## src/rtl/instr_mem_loader.sv

```systemverilog
// Byte-stream program loader for the instruction memory.
// Packs bytes MSB first into B-bit words and writes them from address 0 until halt or full.
module instr_mem_loader #(
  parameter int             B         = 16,
  parameter int             W         = 11,
  parameter logic [B-1:0]   HALT_WORD = '0
) (
  input  logic         clk,
  input  logic         reset,
  input  logic         start,
  input  logic [7:0]   rx_data,
  input  logic         rx_done_tick,
  output logic         mem_wr_en,
  output logic [W-1:0] mem_addr,
  output logic [B-1:0] mem_w_data,
  output logic         busy,
  output logic         done,
  output logic         full,
  output logic [W:0]   word_count
);

  localparam int NB = B / 8;
  localparam int KW = (NB > 1) ? $clog2(NB) : 1;
  localparam logic [KW-1:0] K_LAST = KW'(NB - 1);
  localparam logic [W-1:0]  A_MAX  = '1;

  typedef enum logic [1:0] {
    IDLE,
    RECV,
    DONE
  } state_t;

  state_t state, state_nx;

  logic [KW-1:0] k;
  logic [B-1:0]  acc;
  logic [B-1:0]  word_nx;
  logic [W-1:0]  addr;

  logic wr_halt;
  logic wr_last;
  logic wr_term;
  logic accept;
  logic last_byte;
  logic arm;

  assign wr_halt   = mem_wr_en && (mem_w_data == HALT_WORD);
  assign wr_last   = mem_wr_en && (mem_addr == A_MAX);
  assign wr_term   = wr_halt || wr_last;
  // a byte arriving during the final write belongs to no load
  assign accept    = (state == RECV) && rx_done_tick && !wr_term;
  assign last_byte = accept && (k == K_LAST);
  assign arm       = start && (state != RECV);

  always_comb begin
    word_nx = acc;
    for (int i = 0; i < NB; i++) begin
      if (k == KW'(i)) begin
        word_nx[B-1-8*i -: 8] = rx_data;
      end
    end
  end

  always_ff @(posedge clk or negedge reset) begin
    if (!reset) begin
      state <= IDLE;
    end else begin
      state <= state_nx;
    end
  end

  always_comb begin
    state_nx = state;
    unique case (state)
      IDLE: if (start) state_nx = RECV;
      RECV: if (wr_term) state_nx = DONE;
      DONE: if (start) state_nx = RECV;
      default: state_nx = IDLE;
    endcase
  end

  always_comb begin
    busy = (state == RECV);
    done = (state == DONE);
  end

  always_ff @(posedge clk or negedge reset) begin
    if (!reset) begin
      k          <= '0;
      acc        <= '0;
      addr       <= '0;
      mem_wr_en  <= 1'b0;
      mem_addr   <= '0;
      mem_w_data <= '0;
      word_count <= '0;
      full       <= 1'b0;
    end else begin
      mem_wr_en <= last_byte;
      if (arm) begin
        k          <= '0;
        acc        <= '0;
        addr       <= '0;
        word_count <= '0;
        full       <= 1'b0;
      end else begin
        if (accept) begin
          acc <= word_nx;
          k   <= last_byte ? '0 : k + 1'b1;
        end
        // word completing in a write cycle takes the address after it
        if (last_byte) begin
          mem_w_data <= word_nx;
          mem_addr   <= mem_wr_en ? addr + 1'b1 : addr;
        end
        if (mem_wr_en) begin
          word_count <= word_count + 1'b1;
          full       <= wr_last && !wr_halt;
          if (!wr_term) begin
            addr <= addr + 1'b1;
          end
        end
      end
    end
  end

endmodule

```

## config.mk

```make
export PLATFORM = asap7
export DESIGN_NAME = instr_mem_loader
export DESIGN_NICKNAME = d
export VERILOG_FILES = /design/src/rtl/instr_mem_loader.sv
export SDC_FILE = /design/constraint.sdc
export NUM_CORES = 1
export LEC_CHECK = 0
export BUFFER_PORTS_ARGS = -buffer_cell BUFx2_ASAP7_75t_R
export CAP_MARGIN = 20
export CORE_MARGIN = 1.2
export CORE_UTILIZATION = 40
export CORNER = BC
export CTS_BUF_LIST = BUFx4_ASAP7_75t_R BUFx8_ASAP7_75t_R BUFx16f_ASAP7_75t_R
export CTS_CLUSTER_SIZE = 20
export DETAILED_ROUTE_END_ITERATION = 10
export GPL_ROUTABILITY_DRIVEN = 0
export PLACE_DENSITY = 0.61
export SYNTH_ARGS = -nofsm -noshare
export SYNTH_HDL_FRONTEND = slang
export SYNTH_SLANG_ARGS = --single-unit
```

## constraint.sdc

```tcl
# times in ps, capacitances in fF
create_clock -name clk -period 390 [get_ports clk]
set_clock_uncertainty 20 [all_clocks]
set_input_delay 78 -clock clk [delete_from_list [all_inputs] [get_ports clk]]
set_output_delay 78 -clock clk [all_outputs]
set_load 2 [all_outputs]
```

==> results of run 1 <==
[routing by layer]
layer	track usage, %	part of all wire [%]	vias to the layer above
M1	-	-	1237
M4	1.91	6.8	30
M6	0	0	0
M2	16.3	43	1836
M5	1.92	2.7	0
M7	0	0	-
M3	12.7	48	161
[flip-flops by register name (all words and copies together), names as in the netlist]
name,flops
mem_w_data,16
word_count,12
addr,11
mem_addr,11
acc,8
state,2
full,1
k,1
mem_wr_en,1
[cell families (layout without fill, tap and decap cells)]
kind of cell    count (synthesis)  in the layout  synth area share [%]
compound gates                 77             77                  18.4
xor+xnor                       12             12                  4.07
buf+inv                        86            138                  9.57
flops                          63             63                  49.8
other cells                     1             63                0.0911
simple gates                   88             88                  18.1
[path summary, 6_finish.rpt]
path | start | endpoint | depth (start not counted)
max | mem_wr_en | mem_addr[6] | 5
min | acc[10] | mem_w_data[10] | 1
max reg2reg | mem_wr_en | mem_addr[6] | 5
min reg2reg | acc[10] | mem_w_data[10] | 1
max in group asynchronous | reset | state[1] | 1
min in group asynchronous | reset | word_count[11] | 1
[cell type report]
cell class | count | area share (%)
clock buffers | 13 | 2.58
clock inverters | 3 | 0.358
inverters | 67 | 5.13
multi-input cells | 177 | 34.1
flip-flops and latches | 63 | 41.8
well taps | 80 | 4.09
tie cells | 63 | 4.83
repair buffers | 55 | 7.05
[layout by cell type, fill, tap and decap left out, types with 4 or more instances in the layout]
master and count:
AND2x2 7, AND3x1 13, AND4x1 4, AO21x1 5, AO22x1 6, AOI21x1 12
BUFx2 54, BUFx4 11, DFFASRHQNx1 63, INVx1 67, NAND2x1 7, OA211x2 10
OA21x2 21, OAI21x1 21, OR3x1 30, OR4x1 9, OR5x1 5, TIEHIx1 63
XNOR2x2 8
[power breakdown]
| part | switching (uW) | total (uW) | internal, uW |
|---|---|---|---|
| clock | 88.3 | 182 | 93.2 |
| combinational | 138 | 288 | 150 |
| sequential | 83.8 | 381 | 298 |
[metrics by stage]
stage	cell area [um^2]	instances	total power, uW	hold slack, ps	util (%)
after floorplan	50.7	389	597	18.0	-
after global placement	55.4	505	677	18.8	47.0
after detailed placement	55.4	505	678	18.8	47.0
after CTS	57.1	521	857	16.9	48.5
after global routing	57.1	521	885	18.4	48.5
final	57.1	521	851	16.5	48.5
==> results.toml, run 1 <==
[critical_path]
path_delay_family = "simple AND/OR/NAND/NOR gates"
start_kind = "flop"
max_stage_delay_ps = 70
cp.arrival_ps = 337
path_class = "flop to flop"
cp-end-kind = "flop"
regToRegSetupSlack_ps = 73
crit_required_ps = 410
worstPathMaxFanout = 28
worstPathCellList = "INVx1, AND3x1, AO211x2, NOR2x2, OA21x2"
cp_slowest_cell = "DFFASRHQNx1"
critPathBufInv = 1

[detailed_routing]
drtIter0Drc = 124
postRouteAntennaNets = 0
wl_m3_um = 452
viasPerCell = 6.26
wl_m2_um = 405
dr.pass1.iters = 3
routedWlPerCell_um = 1.82
routed_wl_um = 949
drc_errors = 0
vias = 3264
wl_m4_um = 65

[cts]
clk_latency_ps = 46
cts_max_path_buffers = 2
cts_sinks = 63
cts_tree = "built"
ctsResizeCount = 0
cts_buffers = 9
htreeDepth = 3
clkTransAtPathRegs_ps = 16
cts_hold_buf = 0
root_buffer = "BUFx4"
postCtsSetupRepairBufs = 0

[final_layout]
seq_area_um2 = 23.9
num_antenna_cells = 0
fillCellCount = 630
area_growth_pct = 18.9
drive_gt1_share_pct = 29.5
layout.nets = 448
multi_input_area_um2 = 19.5

[sta]
worst_pin_slew_ps = 216
finalSetupViolations = 0
fin_ws_ps = 73.2
slew_headroom_pct = 32.4
rsz0062_at_grt = "no"
hold_violations = 0
max_freq_ghz = 3.16
fin_crit_ps = 317
timing.final.crit_share_pct = 81.2
setup_tns_ps = 0
slew_viol_final = 0

[grt]
grt_remaining_overflow = 0
grt_max_degree = 64
grt_usage_pct = 6.70
grt_pass1_vias = 3072
grt_pass1_wl_um = 1560

[power_and_ir_drop]
p_leak_uw = 0.0254
vdd_drop_max_uv = 4660
powerDensity_mw_per_mm2 = 14900

[synthesis]
synth_seq_cells = 63
synth_ff_type = "DFFASRHQNx1"
yosys.area.top_type = "DFFASRHQNx1"
syn_area_um2 = 48.0
yosysMostFrequentCell = "INVx1"
syn_avg_cell_area_um2 = 0.147
yosys.area.top_type_share_pct = 49.8
async_flop_share_pct = 100
synth_common_cells = "67 x INVx1, 63 x DFFASRHQNx1, 30 x OR3x1, 21 x OA21x2, 21 x OAI21x1"
syn_inst = 327
ys_seq_area_share_pct = 49.8
yosys-top-cells-area = "DFFASRHQNx1 50%, INVx1 6.1%, OR3x1 5.5%, OAI21x1 5.1%, OA21x2 4.5%"
yosys.cell_types.count = 31
ys_warn_count = 1

[floorplan]
start_util_pct = 40.7
rows = 40
core-area_um2 = 118
dieWidth_um = 13.4
die-area_um2 = 178
die_h_um = 13.4
ios = 55

[placement]
pre_cts_ws_ps = 79.7
dpl.hpwl_um = 657
numPortBuffers = 54

[min_path]
min_path_type = "flop to flop"

[flow_run]
drv_cap = 0

[status]
status = "finished clean"
Power figures use the tool's default switching activity.
==> run 2: changes to the inputs <==
- ABC_AREA: not set -> 1
- PLACE_DENSITY: 0.61 -> 0.6
- clock period: 390 -> 320 ps (I/O delays scaled with it)
==> run 2 against run 1 <==
  * Routed wire length increased by 11%
  * Utilization up 0.12 points
  * Critical path depth shrank 2
  * Non-clock buffer count increased by 7
  * Largest cell class is now multi-input gates
==> results.toml, run 2 <==
[status]
status = "finished clean"

[synthesis]
yosys.cell_types.count = 25
syn_inst = 417
synth_compound_area_share_pct = 11.0
syn_avg_cell_area_um2 = 0.138
synth_seq_cells = 63
ys_warn_count = 1
synth_ff_type = "DFFASRHQNx1"
yosysMostFrequentCell = "NAND2x1"
syn_area_um2 = 57.5
post_synth_xor_area_fraction_pct = 2.23
yosys.area.top_type = "DFFASRHQNx1"
ys_seq_area_share_pct = 41.5
yosys.area.top_type_share_pct = 41.5
async_flop_share_pct = 100
synth_comb_area_leader = "simple AND/OR/NAND/NOR gates"
yosys-top-cells-area = "DFFASRHQNx1 42%, NAND2x1 14%, NAND2x2 10%, OAI21x1 6.3%, NOR2x1 5.8%"
synthAdderAreaFrac_pct = 0
synth_common_cells = "95 x NAND2x1, 63 x DFFASRHQNx1, 61 x INVx1, 41 x NAND2x2, 38 x NOR2x1"
synth-simple-area-share_pct = 37.3

[final_layout]
num_antenna_cells = 0
regMostFlops = "mem_w_data"
area_growth_pct = 17.0
drive_gt1_share_pct = 25.9
layout_common_cells = "95 x NAND2x1, 63 x DFFASRHQNx1, 63 x TIEHIx1"
final_common_cell = "NAND2x1"
design_area_um2 = 67.3
top_regs = "mem_w_data x16, word_count x12"
layout.nets = 548
largest_reg_flops = 16

[sta]
worst_pin_slew_ps = 161
hold_violations = 0
rsz0062_at_grt = "no"
timing.final.crit_share_pct = 92.6
fin_crit_ps = 296
setup_tns_ps = 0
max_freq_ghz = 3.37
slew_viol_final = 0
finalSetupViolations = 0
slew_headroom_pct = 49.6

[cts]
cts_buffers = 9
root_buffer = "BUFx4"
cts_tree = "built"
clkTransAtPathRegs_ps = 15
htreeDepth = 3
cts_hold_buf = 0
cts_max_path_buffers = 2
postCtsSetupRepairBufs = 0
ctsResizeCount = 0
cts_sinks = 63
clk_latency_ps = 46

[grt]
grt_max_degree = 64
grt_pass1_wl_um = 1760
grt_usage_pct = 6.57
grt_remaining_overflow = 0
grt_pass1_vias = 3639

[critical_path]
cp.arrival_ps = 212
cp_slowest_cell = "DFFASRHQNx1"
start_kind = "flop"
cp-end-kind = "output pin"
regToRegSetupSlack_ps = 58
reg2reg_depth = 9
max_stage_delay_ps = 57
crit_required_ps = 236
worstPathMaxFanout = 16
path_class = "flop to output pin"
critPathBufInv = 3
worstPathCellList = "BUFx3, INVx1, BUFx2"
path_delay_family = "buffers and inverters"
r2r-end = "mem_w_data[14]"
r2r-start = "mem_wr_en"

[detailed_routing]
wl_m3_um = 502
routedWlPerCell_um = 1.68
drtIter0Drc = 82
vias = 3679
viasPerCell = 5.88
postRouteAntennaNets = 0
dr.pass1.iters = 3
routed_wl_um = 1050
wl_m2_um = 433
wl_m4_um = 76
top_layer = "M5"
drc_errors = 0

[placement]
dpl_cell_area_um2 = 65.7
numPortBuffers = 54
dpl.hpwl_um = 778

[min_path]
hold_start = "rx_data[1]"
min_to = "mem_w_data[1]"
min_path_type = "primary input to flop"
min_path_cells = 3

[floorplan]
rows = 43
start_util_pct = 41.5
ios = 55
dieWidth_um = 14.4
die-area_um2 = 207
core-area_um2 = 139
die_h_um = 14.4

[power_and_ir_drop]
p_leak_uw = 0.0334
powerDensity_mw_per_mm2 = 21900
vdd_drop_max_uv = 6920

[flow_run]
drv_cap = 0
-- run 2: cell types whose count changed in the layout (fill, tap and decap cells not counted), moves of 7 or more --
| cell | change |
|---|---|
| AO21x1 | +11 |
| NAND2x1 | +88 |
| NAND2x2 | +41 |
| NAND3x1 | +7 |
| NOR2x1 | +37 |
| OA211x2 | -10 |
| OA21x2 | -20 |
| OAI21x1 | +10 |
| OR3x1 | -30 |
| OR4x1 | -7 |
| XNOR2x2 | -8 |
-- run 2: cells by family (layout without fill, tap and decap cells) --
group	after synthesis	after routing
AND/OR/NAND/NOR	207	207
buffers and inverters	80	141
other	1	63
flip-flops	63	63
AO/OA/AOI/OAI	58	58
XOR/XNOR	8	8
-- run 2: worst min-delay path, cell delays in order --
cell     delay (ps)
BUFx2            12
NAND2x1           8
NAND2x1           6
-- run 2: power breakdown --
| group | total [uW] | leakage [uW] | internal (uW) | switching, uW |
|---|---|---|---|---|
| clock | 212 | 0.00117 | 111 | 101 |
| combinational | 785 | 0.0254 | 293 | 492 |
| sequential | 481 | 0.00683 | 390 | 90.3 |
| total | 1480 | 0.0334 | 795 | 683 |
-- run 2: final cells by class --
type | count | area, um^2
multi-input cells | 273 | 29.1
inverters | 64 | 2.84
fillers | 780 | 71.3
well taps | 86 | 2.51
repair buffers | 62 | 4.69
tie cells | 63 | 2.76
clock inverters | 1 | 0.0583
flip-flops and latches | 63 | 23.9
clock buffers | 14 | 1.50
-- run 2: worst max path at each step --
stage / startpoint / endpoint / slack, ps / cells past startpoint
2_1_floorplan: mem_wr_en / mem_w_data[10] / 90 / 10
3_3_place_gp: mem_wr_en / addr[7] / 63 / 5
3_5_place_dp: mem_wr_en / addr[3] / 60 / 5
4_1_cts: mem_wr_en / mem_wr_en / 20 / 3
5_1_grt: mem_wr_en / mem_wr_en / 13 / 3
6_report: mem_wr_en / mem_wr_en / 24 / 3
-- run 2: per-stage QoR --
| stage | cells | hold WS (ps) | utilization (%) | power (uW) | worst slack [ps] |
|---|---|---|---|---|---|
| after global placement | 611 | 18.3 | 47.4 | 1270 | 63.2 |
| final | 626 | 11.2 | 48.6 | 1480 | 23.6 |
| after global routing | 626 | 9.17 | 48.6 | 1540 | 12.9 |
| after floorplan | 479 | 17.3 | - | 1150 | 89.7 |
| after CTS | 626 | 9.11 | 48.6 | 1490 | 20.4 |
| after detailed placement | 611 | 18.8 | 47.4 | 1280 | 60.1 |
-- run 2: routing by layer --
layer  vias to the layer above  global-route usage (%)
M1                        1434                       -
M2                        2044                    15.2
M3                         160                    12.5
M4                          41                    1.89
M5                           0                    2.68
M6                           0                       0
M7                           -                       0
